--- config.mk ---
export PLATFORM = asap7
export DESIGN_NAME = mips_cpu_hilo_ctrl
export DESIGN_NICKNAME = d
export VERILOG_FILES = /design/src/rtl/mips_cpu_hilo_pkg.sv /design/src/rtl/mips_cpu_hilo_ctrl.sv
export SDC_FILE = /design/constraint.sdc
export NUM_CORES = 1
export LEC_CHECK = 0
export BUFFER_PORTS_ARGS = -buffer_cell BUFx3_ASAP7_75t_R
export CAP_MARGIN = 20
export CORE_UTILIZATION = 28
export CORNER = TC
export DETAILED_ROUTE_END_ITERATION = 6
export PLACE_DENSITY = 0.58
export SYNTH_ARGS = -nofsm -noshare
export SYNTH_HDL_FRONTEND = slang
export SYNTH_SLANG_ARGS = --single-unit
--- constraint.sdc ---
# times in ps, capacitances in fF
create_clock -name clk -period 321 [get_ports clk]
set_clock_uncertainty 20 [all_clocks]
set_input_delay 16.05 -clock clk [delete_from_list [all_inputs] [get_ports clk]]
set_output_delay 16.05 -clock clk [all_outputs]
set_load 1 [all_outputs]
--- src/rtl/mips_cpu_hilo_pkg.sv ---
// ---------------------------------------------------------------------------
// mips_cpu_hilo_pkg
// Shared definitions for the HI/LO multiply/divide path:
//   - funct field encodings of the HI/LO-class instructions
//   - state encoding of the CPU-side HI/LO controller
// ---------------------------------------------------------------------------
package mips_cpu_hilo_pkg;

    localparam logic [5:0] FN_MFHI  = 6'b010000;
    localparam logic [5:0] FN_MTHI  = 6'b010001;
    localparam logic [5:0] FN_MFLO  = 6'b010010;
    localparam logic [5:0] FN_MTLO  = 6'b010011;
    localparam logic [5:0] FN_MULT  = 6'b011000;
    localparam logic [5:0] FN_MULTU = 6'b011001;
    localparam logic [5:0] FN_DIV   = 6'b011010;
    localparam logic [5:0] FN_DIVU  = 6'b011011;

    typedef enum logic [2:0] {
        IDLE,
        MOVE,
        MUL,
        DIV_START,
        DIV_WAIT,
        DIV_WB
    } hilo_ctrl_state_t;

endpackage

--- src/rtl/mips_cpu_hilo_ctrl.sv ---
// ---------------------------------------------------------------------------
// mips_cpu_hilo_ctrl
// CPU-side initiator for the HI/LO multiply/divide unit. Accepts decoded
// HI/LO-class instructions, drives opcode/operands (and the divide start
// pulse) to the unit, holds the opcode for as long as the unit needs it,
// stalls the pipeline while busy and returns mfhi/mflo results.
//
// Ports
//   clk, reset      : clock, synchronous active-high reset
//   instr_valid     : decode presents a HI/LO-class instruction
//   funct           : instruction funct field
//   rs_val, rt_val  : operands (latched at acceptance)
//   stall           : pipeline must hold the current instruction
//   rd_data/rd_valid: mfhi/mflo result and its one-cycle valid pulse
//   err_timeout     : one-cycle pulse when a divide is abandoned
//   hl_opcode/hl_a/hl_b/hl_valid_in : request side to the HI/LO unit
//   hl_valid_out/hl_hi/hl_lo        : completion and HI/LO from the unit
// ---------------------------------------------------------------------------
module mips_cpu_hilo_ctrl
    import mips_cpu_hilo_pkg::*;
#(
    parameter int         MULT_CYCLES = 2,
    parameter int         DIV_TIMEOUT = 40,
    parameter logic [5:0] NOP_OPCODE  = 6'b000000
) (
    input  logic        clk,
    input  logic        reset,
    input  logic        instr_valid,
    input  logic [5:0]  funct,
    input  logic [31:0] rs_val,
    input  logic [31:0] rt_val,
    output logic        stall,
    output logic [31:0] rd_data,
    output logic        rd_valid,
    output logic        err_timeout,
    output logic [5:0]  hl_opcode,
    output logic [31:0] hl_a,
    output logic [31:0] hl_b,
    output logic        hl_valid_in,
    input  logic        hl_valid_out,
    input  logic [31:0] hl_hi,
    input  logic [31:0] hl_lo
);

    localparam int CW = (MULT_CYCLES > 1) ? $clog2(MULT_CYCLES) : 1;
    localparam int TW = $clog2(DIV_TIMEOUT + 1);

    hilo_ctrl_state_t state_q, state_d;
    logic [5:0]       hl_opcode_q, hl_opcode_d;
    logic [31:0]      hl_a_q, hl_a_d;
    logic [31:0]      hl_b_q, hl_b_d;
    logic             hl_valid_in_q, hl_valid_in_d;
    logic             stall_q, stall_d;
    logic [31:0]      rd_data_q, rd_data_d;
    logic             rd_valid_q, rd_valid_d;
    logic             err_timeout_q, err_timeout_d;
    logic [CW-1:0]    cnt_q, cnt_d;
    logic [TW-1:0]    tcnt_q, tcnt_d;

    always_comb begin
        state_d       = state_q;
        hl_opcode_d   = hl_opcode_q;
        hl_a_d        = hl_a_q;
        hl_b_d        = hl_b_q;
        hl_valid_in_d = 1'b0;
        rd_data_d     = rd_data_q;
        rd_valid_d    = 1'b0;
        err_timeout_d = 1'b0;
        cnt_d         = cnt_q;
        tcnt_d        = tcnt_q;

        case (state_q)
            IDLE: begin
                if (instr_valid) begin
                    case (funct)
                        FN_MFHI: begin
                            rd_data_d  = hl_hi;
                            rd_valid_d = 1'b1;
                        end
                        FN_MFLO: begin
                            rd_data_d  = hl_lo;
                            rd_valid_d = 1'b1;
                        end
                        FN_MTHI, FN_MTLO: begin
                            hl_opcode_d = funct;
                            hl_a_d      = rs_val;
                            state_d     = MOVE;
                        end
                        FN_MULT, FN_MULTU: begin
                            hl_opcode_d = funct;
                            hl_a_d      = rs_val;
                            hl_b_d      = rt_val;
                            cnt_d       = CW'(MULT_CYCLES - 1);
                            state_d     = MUL;
                        end
                        FN_DIV, FN_DIVU: begin
                            hl_opcode_d   = funct;
                            hl_a_d        = rs_val;
                            hl_b_d        = rt_val;
                            hl_valid_in_d = 1'b1;
                            state_d       = DIV_START;
                        end
                        default: ; // not a HI/LO instruction: ignore
                    endcase
                end
            end
            MOVE: begin
                hl_opcode_d = NOP_OPCODE;
                state_d     = IDLE;
            end
            MUL: begin
                // Opcode held until the count expires: MULT_CYCLES cycles total.
                if (cnt_q == '0) begin
                    hl_opcode_d = NOP_OPCODE;
                    state_d     = IDLE;
                end else begin
                    cnt_d = cnt_q - 1'b1;
                end
            end
            DIV_START: begin
                tcnt_d  = '0;
                state_d = DIV_WAIT;
            end
            DIV_WAIT: begin
                // Completion has priority over a coincident timeout.
                if (hl_valid_out) begin
                    state_d = DIV_WB;
                end else if (tcnt_q == TW'(DIV_TIMEOUT - 1)) begin
                    err_timeout_d = 1'b1;
                    hl_opcode_d   = NOP_OPCODE;
                    state_d       = IDLE;
                end else begin
                    tcnt_d = tcnt_q + 1'b1;
                end
            end
            DIV_WB: begin
                // Opcode stayed on the unit for one extra cycle to commit HI/LO.
                hl_opcode_d = NOP_OPCODE;
                state_d     = IDLE;
            end
            default: begin
                hl_opcode_d = NOP_OPCODE;
                state_d     = IDLE;
            end
        endcase

        stall_d = (state_d != IDLE);
    end

    always_ff @(posedge clk) begin
        if (reset) begin
            state_q       <= IDLE;
            hl_opcode_q   <= NOP_OPCODE;
            hl_a_q        <= '0;
            hl_b_q        <= '0;
            hl_valid_in_q <= 1'b0;
            stall_q       <= 1'b0;
            rd_data_q     <= '0;
            rd_valid_q    <= 1'b0;
            err_timeout_q <= 1'b0;
            cnt_q         <= '0;
            tcnt_q        <= '0;
        end else begin
            state_q       <= state_d;
            hl_opcode_q   <= hl_opcode_d;
            hl_a_q        <= hl_a_d;
            hl_b_q        <= hl_b_d;
            hl_valid_in_q <= hl_valid_in_d;
            stall_q       <= stall_d;
            rd_data_q     <= rd_data_d;
            rd_valid_q    <= rd_valid_d;
            err_timeout_q <= err_timeout_d;
            cnt_q         <= cnt_d;
            tcnt_q        <= tcnt_d;
        end
    end

    assign stall       = stall_q;
    assign rd_data     = rd_data_q;
    assign rd_valid    = rd_valid_q;
    assign err_timeout = err_timeout_q;
    assign hl_opcode   = hl_opcode_q;
    assign hl_a        = hl_a_q;
    assign hl_b        = hl_b_q;
    assign hl_valid_in = hl_valid_in_q;

endmodule

==> impl_metrics.csv, run 1 <==
group,metric,value,unit
synthesis,ys_ff_latch,116,
critical_path,worst-setup-path-type,"flip-flop to flip-flop",
routing,m4_length,329,um
timing,post-route-period-util,96.6,%
placed_design,io_buffers,243,
global_routing,grt_pass1_wl,3310,um
min_path,hold_depth,4,
outcome,violations,"negative hold slack",
critical_path,r2r_end,"rd_data[14]$_SDFFE_PP0P_",
critical_path,cp-end-kind,"flip-flop",
layout,drive_gt1_share,64.9,%
routing,drt_iter0_drc,237,
critical_path,cp.arrival,357,ps
global_routing,grt_pass1_vias,6846,
routing,first_pass_iters,4,
global_routing,grt-ovfl-total,0,
clock_tree,cts.clk_slew.worst_paths,15,ps
clock_tree,clk_latency,83,ps
routing,wire_per_inst,1.74,um
critical_path,path_cells,"AND3x1 -> NAND2x1 -> NOR3x1 -> BUFx3 -> OA211x2 -> BUFx2 -> AOI211x1",
floorplan,ios,244,
timing,slew_viol_final,0,
outcome,status,"finished with violations",
critical_path,cp.required,367,ps
floorplan,die_y,18.6,um
synthesis,synth_cell_types,27,
layout,n_antenna_cell,0,
layout,final_nets,1423,
routing,route.m3.wl,1140,um
synthesis,syn-num-nets,751,
clock_tree,clock-sinks,116,
timing,finalHoldViolations,8,
layout,syn2layout_area_growth,80.6,%
timing,slew_headroom,49.1,%
critical_path,ff2ff_setup_slack,11,ps
pwr,peakVddDrop,4.70,mV
global_routing,track_usage,7.43,%
synthesis,yosys_warnings,1,
flow_run,cap_violations,0,
min_path,min_path_type,"input pin to flip-flop",
critical_path,cpPeakStageDelay,66,ps
layout,final_common_cell,"BUFx2",
clock_tree,h-tree-depth,4,
clock_tree,cts-root-buf,"BUFx4",
routing,drc_errors,0,
placed_design,dp_slack,21.1,ps
synthesis,synth_ff_type,"DFFHQNx1",
floorplan,die-width,18.6,um
placed_design,dp.final_hpwl,1440,um
clock_tree,cts_tree,"built",
placed_design,placement.cell_area,100,sq um
min_path,hold_end,"rd_data[26]$_SDFFE_PP0P_",
routing,viasPerCell,5.85,
floorplan,coreArea,272,sq um
placed_design,gp_congestion,0.547,
clock_tree,numCtsBuffers,17,
pwr,p_per_area,8840,nW/um^2
timing,timing.hold.ws,-44.5,ps
layout,final_cell_mix,"436 x BUFx2, 259 x BUFx3, 154 x INVx1",
routing,wl,2470,um
min_path,min_from,"hl_hi[26]",
pwr,p_total,0.00122,W
floorplan,die_area,344,sq um
timing,fmax,3.22,GHz
timing,period_minus_slack,310,ps
critical_path,crit_path_start_kind,"flip-flop",
global_routing,grt_max_degree,65,
clock_tree,clockBufferDepth,2,
pwr,power.leakage,149,nW
synthesis,syn_area_per_cell,0.125,sq um
synthesis,ys_seq_area_share,44.1,%
routing,wl_m2,899,um
synthesis,synth_area,76.8,sq um
timing,tightest_slew,163,ps
critical_path,cp_slowest_cell,"DFFHQNx1",
routing,drt.antenna.violating_nets,0,
clock_tree,cts_resized,0,
critical_path,rr_worst_depth,7,
floorplan,rows,61,
synthesis,async_flop_share,0,%
synthesis,syn_inst,613,
layout,design_area,139,sq um
timing,setup_viol,0,
floorplan,start_util,28.2,%
critical_path,worstReg2RegStart,"state_q[1]$_SDFF_PP0_",
routing,vias,8304,
critical_path,crit_fanout,33,
timing,finalWorstSetupSlack,10.9,ps
[where the power goes]
| group | internal (W) | switching [W] |
|---|---|---|
| Clock | 0.000395 | 0.000208 |
| Sequential | 0.000442 | 0.00000410 |
| Combinational | 0.000115 | 0.0000614 |
| Total | 0.000952 | 0.000273 |
[kinds of logic (layout without fill, tap and decap cells)]
family | after synthesis | count (layout) | share of synthesized area, %
buf+inv | 202 | 887 | 13.5
simple gates | 143 | 143 | 16.6
flops | 116 | 116 | 44.1
compound gates | 152 | 152 | 25.8
[sequential cells by signal, indices dropped and copies added (netlist names)]
| name | cells |
|---|---|
| hl_valid_in | 1 |
| hl_opcode | 6 |
| err_timeout | 1 |
| stall | 1 |
| hl_a | 32 |
| state_q | 3 |
| hl_b | 32 |
| rd_valid | 1 |
| tcnt_q | 6 |
| rd_data | 32 |
| cnt_q | 1 |
[routing by layer]
layer	track usage [%]	share of wire, %
M7	0	0
M6	0	0
M5	2.38	3.9
M4	4.79	13
M3	13.1	46
M2	16.6	36
[what timing repair did]
item | in CTS | in global routing
setup buffers | 0 | 1
setup endpoints to repair | 0 | 1
hold endpoints to repair | 115 | 100
hold buffers | 197 | 239
[final cells by class]
class	count	area, sq um
clock buffer	24	5.73
clock inverter	8	0.991
fill	1275	134
inverter	156	6.85
multi-input combinational	295	32.6
sequential	116	33.8
tap	122	3.56
timing repair buffer	699	55.1
[how the worst max path moves through the flow]
stage,from,cells past startpoint,end,slack (ps)
final,state_q[1]$_SDFF_PP0_,7,rd_data[14]$_SDFFE_PP0P_,11
after global routing,state_q[1]$_SDFF_PP0_,7,rd_data[14]$_SDFFE_PP0P_,-2
after CTS,state_q[2]$_SDFF_PP0_,7,rd_data[15]$_SDFFE_PP0P_,11
after detailed placement,tcnt_q[1]$_SDFFE_PP0P_,6,tcnt_q[2]$_SDFFE_PP0P_,21
after global placement,tcnt_q[1]$_SDFFE_PP0P_,6,tcnt_q[2]$_SDFFE_PP0P_,25
after floorplan,state_q[2]$_SDFF_PP0_,7,tcnt_q[2]$_SDFFE_PP0P_,17
[metrics by stage]
| stage | std cells | util, % | setup TNS, ps |
|---|---|---|---|
| after floorplan | 613 | - | 0 |
| after global placement | 951 | 36.8 | 0 |
| after detailed placement | 951 | 36.8 | 0 |
| after CTS | 1180 | 44.5 | 0 |
| after global routing | 1420 | 50.9 | -4.25 |
| final | 1420 | 50.9 | 0 |
[cells in the mapped netlist, types with 2 or more instances]
library cell	n	area (sq um)
AND2x2	6	0.525
AO32x1	8	0.933
OA211x2	97	11.3
BUFx3	7	0.612
DFFHQNx1	116	33.8
OA21x2	2	0.204
OAI21x1	2	0.233
OR2x2	4	0.350
NAND2x1	74	6.47
OR4x1	3	0.306
AOI21x1	5	0.583
INVx1	155	6.78
OR5x1	3	0.350
BUFx2	38	2.77
NOR2x1	6	0.525
AOI211x1	34	5.95
AND3x1	4	0.350
OR3x1	40	3.50
[critical path: cells and delay by family, from the launching register on]
family	cells	cell delay, ps
buffers and inverters	2	61
and+or+nand+nor	3	71
DFF	1	66
AOI/OAI and AO/OA	2	69
Note: power is estimated with default switching activity, not from simulation.
==> run 2, diff against run 1 <==
clock period = 364 ps   (was 321 ps; I/O delays follow)
==> run 2 against run 1 <==
Against the previous run:
- the flow still finishes with violations (negative hold slack)
- critical path depth is the same
- utilization decreased by 0.27 points
- sequential power is 12% lower
- non-clock buffer count fell by 12
- flip-flop and latch count is the same
- critical path type unchanged
- largest power group unchanged
==> impl_metrics.csv, run 2 (synthesis gave the netlist of run 1 again) <==
group,metric,value,unit
outcome,status,"finished with violations",
outcome,violations,"negative hold slack",
pwr,seq_power_share,36.8,%
placed_design,io_buffers,243,
clock_tree,clock-sinks,116,
routing,drt.antenna.violating_nets,0,
critical_path,r2r_end,"hl_b[27]$_SDFFE_PP0P_",
timing,slew_viol_final,0,
global_routing,track_usage,7.34,%
critical_path,cp-end-kind,"flip-flop",
routing,viasPerCell,5.72,
layout,drive_gt1_share,64.6,%
placed_design,dp.final_hpwl,1400,um
timing,period_minus_slack,351,ps
critical_path,crit_path_start,"state_q[0]$_SDFF_PP0_",
timing,fmax,2.85,GHz
clock_tree,h-tree-depth,4,
layout,final_nets,1411,
pwr,power.leakage,149,nW
timing,rsz0062_at_grt,"no",
pwr,intPower,0.000817,W
timing,setup_viol,0,
critical_path,cp.required,413,ps
clock_tree,cts.clk_slew.worst_paths,16,ps
timing,tightest_slew,166,ps
clock_tree,cts_tree,"built",
pwr,power_frac_comb,13.9,%
pwr,swShare,23.5,%
routing,first_pass_iters,4,
global_routing,grt-ovfl-total,0,
floorplan,die_y,18.6,um
layout,nFillCells,1319,
timing,post-route-period-util,96.6,%
floorplan,die_area,344,sq um
floorplan,start_util,28.2,%
critical_path,ff2ff_setup_slack,13,ps
placed_design,gp_congestion,0.532,
floorplan,ios,244,
routing,drt_iter0_drc,175,
global_routing,grt_pass1_vias,6593,
layout,final_common_cell,"BUFx2",
clock_tree,numCtsBuffers,17,
critical_path,worstReg2RegStart,"state_q[0]$_SDFF_PP0_",
timing,slew_headroom,48.0,%
floorplan,coreArea,272,sq um
routing,vias,8060,
routing,drc_errors,0,
floorplan,die-width,18.6,um
critical_path,rr_worst_depth,7,
critical_path,cp.arrival,401,ps
clock_tree,cts-root-buf,"BUFx4",
pwr,p_clk_share,49.3,%
routing,wire_per_inst,1.68,um
global_routing,grt_max_degree,70,
timing,tns,0,ps
critical_path,worst-setup-path-type,"flip-flop to flip-flop",
critical_path,crit_fanout,69,
layout,syn2layout_area_growth,79.6,%
layout,n_antenna_cell,0,
routing,wl,2370,um
clock_tree,clk_latency,83,ps
timing,finalHoldViolations,13,
pwr,peakVddDrop,5.15,mV
floorplan,rows,61,
timing,timing.hold.ws,-9.84,ps
critical_path,endpoint,"hl_b[27]$_SDFFE_PP0P_",
layout,final_cell_mix,"434 x BUFx2, 250 x BUFx3, 154 x INVx1",
pwr,p_switching,0.000251,W
pwr,p_per_area,7750,nW/um^2
clock_tree,clockBufferDepth,2,
global_routing,grt_pass1_wl,3250,um
critical_path,crit_path_start_kind,"flip-flop",
flow_run,cap_violations,0,
min_path,min_path_type,"input pin to flip-flop",
[run 2: cell types whose count changed in the layout (fill, tap and decap cells not counted), sizes merged]
cell     delta
BUF        -14
CKINVDC     +2
[run 2: repair_timing]
item                                   CTS  global route
endpoints found under the hold margin  115           102
setup buffers                            0             0
hold buffers                           199           235
gates resized for setup                  0             0
[run 2: how the worst min path moves through the flow]
stage,slack (ps),to,cells after the start,from
floorplan,9,hl_opcode[0]$_SDFFE_PP0P_,1,funct[0]
global placement,27,hl_opcode[4]$_SDFFE_PP0P_,2,funct[4]
detailed placement,27,hl_opcode[4]$_SDFFE_PP0P_,2,funct[4]
CTS,-47,rd_data[5]$_SDFFE_PP0P_,4,hl_lo[5]
global route,-13,rd_data[31]$_SDFFE_PP0P_,6,hl_hi[31]
finish,-10,rd_data[31]$_SDFFE_PP0P_,6,hl_hi[31]
[run 2: worst max-delay path: stages, from the launching register on]
cell	delay (ps)
DFFHQNx1	74
AND2x2	31
NAND2x1	15
OR3x1	35
BUFx10	31
NAND2x1	32
OA211x2	31
BUFx2	19
[run 2: power by group through the flow]
stage	Sequential, W	Clock (W)	Combinational, W
CTS	0.000393	0.000534	0.000113
floorplan	0.000405	0	0.0000371
global placement	0.000405	0	0.0000860
global route	0.000393	0.000547	0.000155
detailed placement	0.000405	0	0.0000862
finish	0.000393	0.000527	0.000148
[run 2: final cells by class]
cell class | instances | area, sq um | share of cell area, %
multi-input combinational | 295 | 32.6 | 23.6
clock inverter | 10 | 1.74 | 1.26
timing repair buffer | 687 | 54.0 | 39.2
tap | 122 | 3.56 | 2.58
inverter | 156 | 6.85 | 4.97
sequential | 116 | 33.8 | 24.5
clock buffer | 22 | 5.32 | 3.86
[run 2: stage by stage]
stage                     setup WS [ps]  cells  total power, W  utilization, %  area [sq um]
after global routing               12.5   1408         0.00110            50.7           138
after floorplan                    59.8    613        0.000442               -          76.8
after global placement             46.8    942        0.000491            36.4          99.2
after CTS                          31.3   1173         0.00104            44.4           121
final                              12.6   1408         0.00107            50.7           138
after detailed placement           46.7    942        0.000492            36.4          99.2
[run 2: metal layers]
metal  track usage, %  vias up  part of all wire (%)  routed length (um)
M4               5.24      102                    14                 342
M2               16.3     4063                    37                 882
M7                  0        -                     0                   0
M1                  -     3335                     -                   -
M3               12.7      560                    45                1060
M5               2.24        0                   3.4                  81
M6                  0        0                     0                   0
==> run 3, diff against run 2 <==
--- a/config.mk
+++ b/config.mk
@@ -13,2 +13,3 @@
 export PLACE_DENSITY = 0.58
+export SKIP_LAST_GASP = 1
 export SYNTH_ARGS = -nofsm -noshare
==> constraint.sdc (replaced) <==
# times in ps, capacitances in fF
create_clock -name clk -period 434 [get_ports clk]
set_clock_uncertainty 20 [all_clocks]
set_input_delay 21.7 -clock clk [delete_from_list [all_inputs] [get_ports clk]]
set_output_delay 21.7 -clock clk [all_outputs]
set_load 2 [all_outputs]
==> run 3 against run 2 <==
Against the previous run:
- the run still ends with negative hold slack unresolved
- flip-flop and latch count unchanged
- global-route usage rose by 0.16 points
- fmax is 1.8% lower
- combinational power down 15%
- cell count decreased by 0.21%
- largest power group unchanged
==> impl_metrics.csv, run 3 (synthesis gave the netlist of run 1 again) <==
group,metric,value,unit
outcome,status,"finished with violations",
outcome,violations,"negative hold slack",
critical_path,worst-setup-path-type,"flip-flop to flip-flop",
floorplan,die_y,18.6,um
layout,final_core_util,50.1,%
pwr,power.leakage,147,nW
critical_path,cp.arrival,407,ps
routing,wl,2400,um
timing,slew_headroom,48.8,%
timing,post-route-period-util,82.5,%
critical_path,cpPeakStageDelay,73,ps
timing,tns,0,ps
critical_path,rr_worst_depth,8,
placed_design,gp_congestion,0.541,
placed_design,placement.cell_area,99.0,sq um
critical_path,crit_family,"simple AND/OR/NAND/NOR gates",
floorplan,start_util,28.2,%
clock_tree,cts.clk_slew.worst_paths,16,ps
routing,drc_errors,0,
critical_path,crit_path_start_kind,"flip-flop",
clock_tree,clockBufferDepth,2,
layout,design_area,136,sq um
routing,first_pass_iters,4,
clock_tree,clock-sinks,116,
placed_design,io_buffers,243,
routing,wire_per_inst,1.71,um
critical_path,cp-end-kind,"flip-flop",
placed_design,dp.final_hpwl,1420,um
routing,viasPerCell,5.73,
timing,rsz0062_at_grt,"no",
layout,final_nets,1408,
critical_path,path_buf_inv,3,
critical_path,crit_path_start,"state_q[0]$_SDFF_PP0_",
layout,nFillCells,1327,
timing,slew_viol_final,0,
clock_tree,cts-root-buf,"BUFx4",
placed_design,dp_cells,941,
global_routing,grt_max_degree,65,
critical_path,worstReg2RegStart,"state_q[0]$_SDFF_PP0_",
min_path,min_path_type,"input pin to flip-flop",
min_path,min_from,"hl_hi[7]",
layout,final_common_cell,"BUFx2",
clock_tree,cts_resized,0,
timing,setup_viol,0,
timing,fmax,2.79,GHz
layout,drive_gt1_share,64.5,%
timing,finalHoldViolations,16,
floorplan,die-width,18.6,um
floorplan,coreArea,272,sq um
routing,drt.antenna.violating_nets,0,
critical_path,path_cells,"AND3x1 -> NAND2x1 -> NOR3x1 -> BUFx6f -> OA211x2 -> BUFx2 -> AOI211x1 -> BUFx2",
clock_tree,clk_latency,83,ps
floorplan,die_area,344,sq um
critical_path,path_depth,8,
layout,multiInputGateArea,32.6,sq um
clock_tree,h-tree-depth,4,
pwr,peakVddDrop,2.79,mV
layout,final_cells,1405,
min_path,hold_depth,6,
flow_run,cap_violations,0,
floorplan,rows,61,
critical_path,cp_common_cell,"BUFx2",
timing,period_minus_slack,358,ps
critical_path,crit_fanout,18,
timing,timing.hold.ws,-6.40,ps
layout,seqCellArea,33.8,sq um
global_routing,grt_pass1_wl,3320,um
floorplan,ios,244,
timing,tightest_slew,164,ps
layout,final_cell_mix,"432 x BUFx2, 249 x BUFx3, 154 x INVx1",
layout,n_antenna_cell,0,
layout,syn2layout_area_growth,77.7,%
global_routing,grt_pass1_vias,6813,
clock_tree,cts_tree,"built",
critical_path,cp_slowest_cell,"DFFHQNx1",
pwr,p_per_area,6240,nW/um^2
routing,vias,8055,
clock_tree,numCtsBuffers,17,
global_routing,grt-ovfl-total,0,
routing,drt_iter0_drc,165,
critical_path,cp.required,484,ps
global_routing,track_usage,7.50,%
## run 3: cell types whose count changed in the layout (fill, tap and decap cells not counted), moves of 2 or more
cell    delta
BUFx2      -2
BUFx24     -3
BUFx10     +2
INVx5      +2
## run 3: power by group
part / switching (W) / internal [W]
Sequential: 0.00000305 / 0.000327
Clock: 0.000156 / 0.000239
Combinational: 0.0000455 / 0.0000806
Total: 0.000204 / 0.000647
## run 3: metal layers
| layer | vias up | routed length, um | track usage, % |
|---|---|---|---|
| M3 | 501 | 1090 | 13.4 |
| M7 | - | 0 | 0 |
| M6 | 0 | 0 | 0 |
| M1 | 3329 | - | - |
| M5 | 2 | 90 | 2.46 |
| M2 | 4113 | 884 | 16.4 |
| M4 | 110 | 331 | 5.01 |
## run 3: final cells by class
type	instances	area share, %
Clock buffer	23	3.47
Clock inverter	9	0.844
Inverter	156	5.02
Multi-Input combinational cell	295	23.9
Sequential cell	116	24.8
Tap cell	122	2.61
Timing Repair Buffer	684	39.4
## run 3: path summary, 6_finish.rpt
| check | endpoint | slack, ps |
|---|---|---|
| max | rd_data[24]$_SDFFE_PP0P_ | 76 |
| min | rd_data[7]$_SDFFE_PP0P_ | -6 |
| max reg2reg | rd_data[24]$_SDFFE_PP0P_ | 76 |
| min reg2reg | hl_opcode[2]$_SDFFE_PP0P_ | 44 |
## run 3: tightest hold or removal path, stage by stage
cell and delay, ps:
BUFx3 14, NAND2x1 9, OA211x2 22, BUFx2 17, AOI211x1 8, BUFx2 18
## run 3: through the flow
step | setup WS [ps] | power (W)
floorplan | 130 | 0.000373
global route | 61.9 | 0.000874
finish | 76.1 | 0.000851
CTS | 82.5 | 0.000828
detailed placement | 94.8 | 0.000415
global placement | 96.5 | 0.000414
## run 3: timing repair
item	CTS	global route
hold buffers	197	235
endpoints found under the hold margin	116	105
setup buffers	0	0
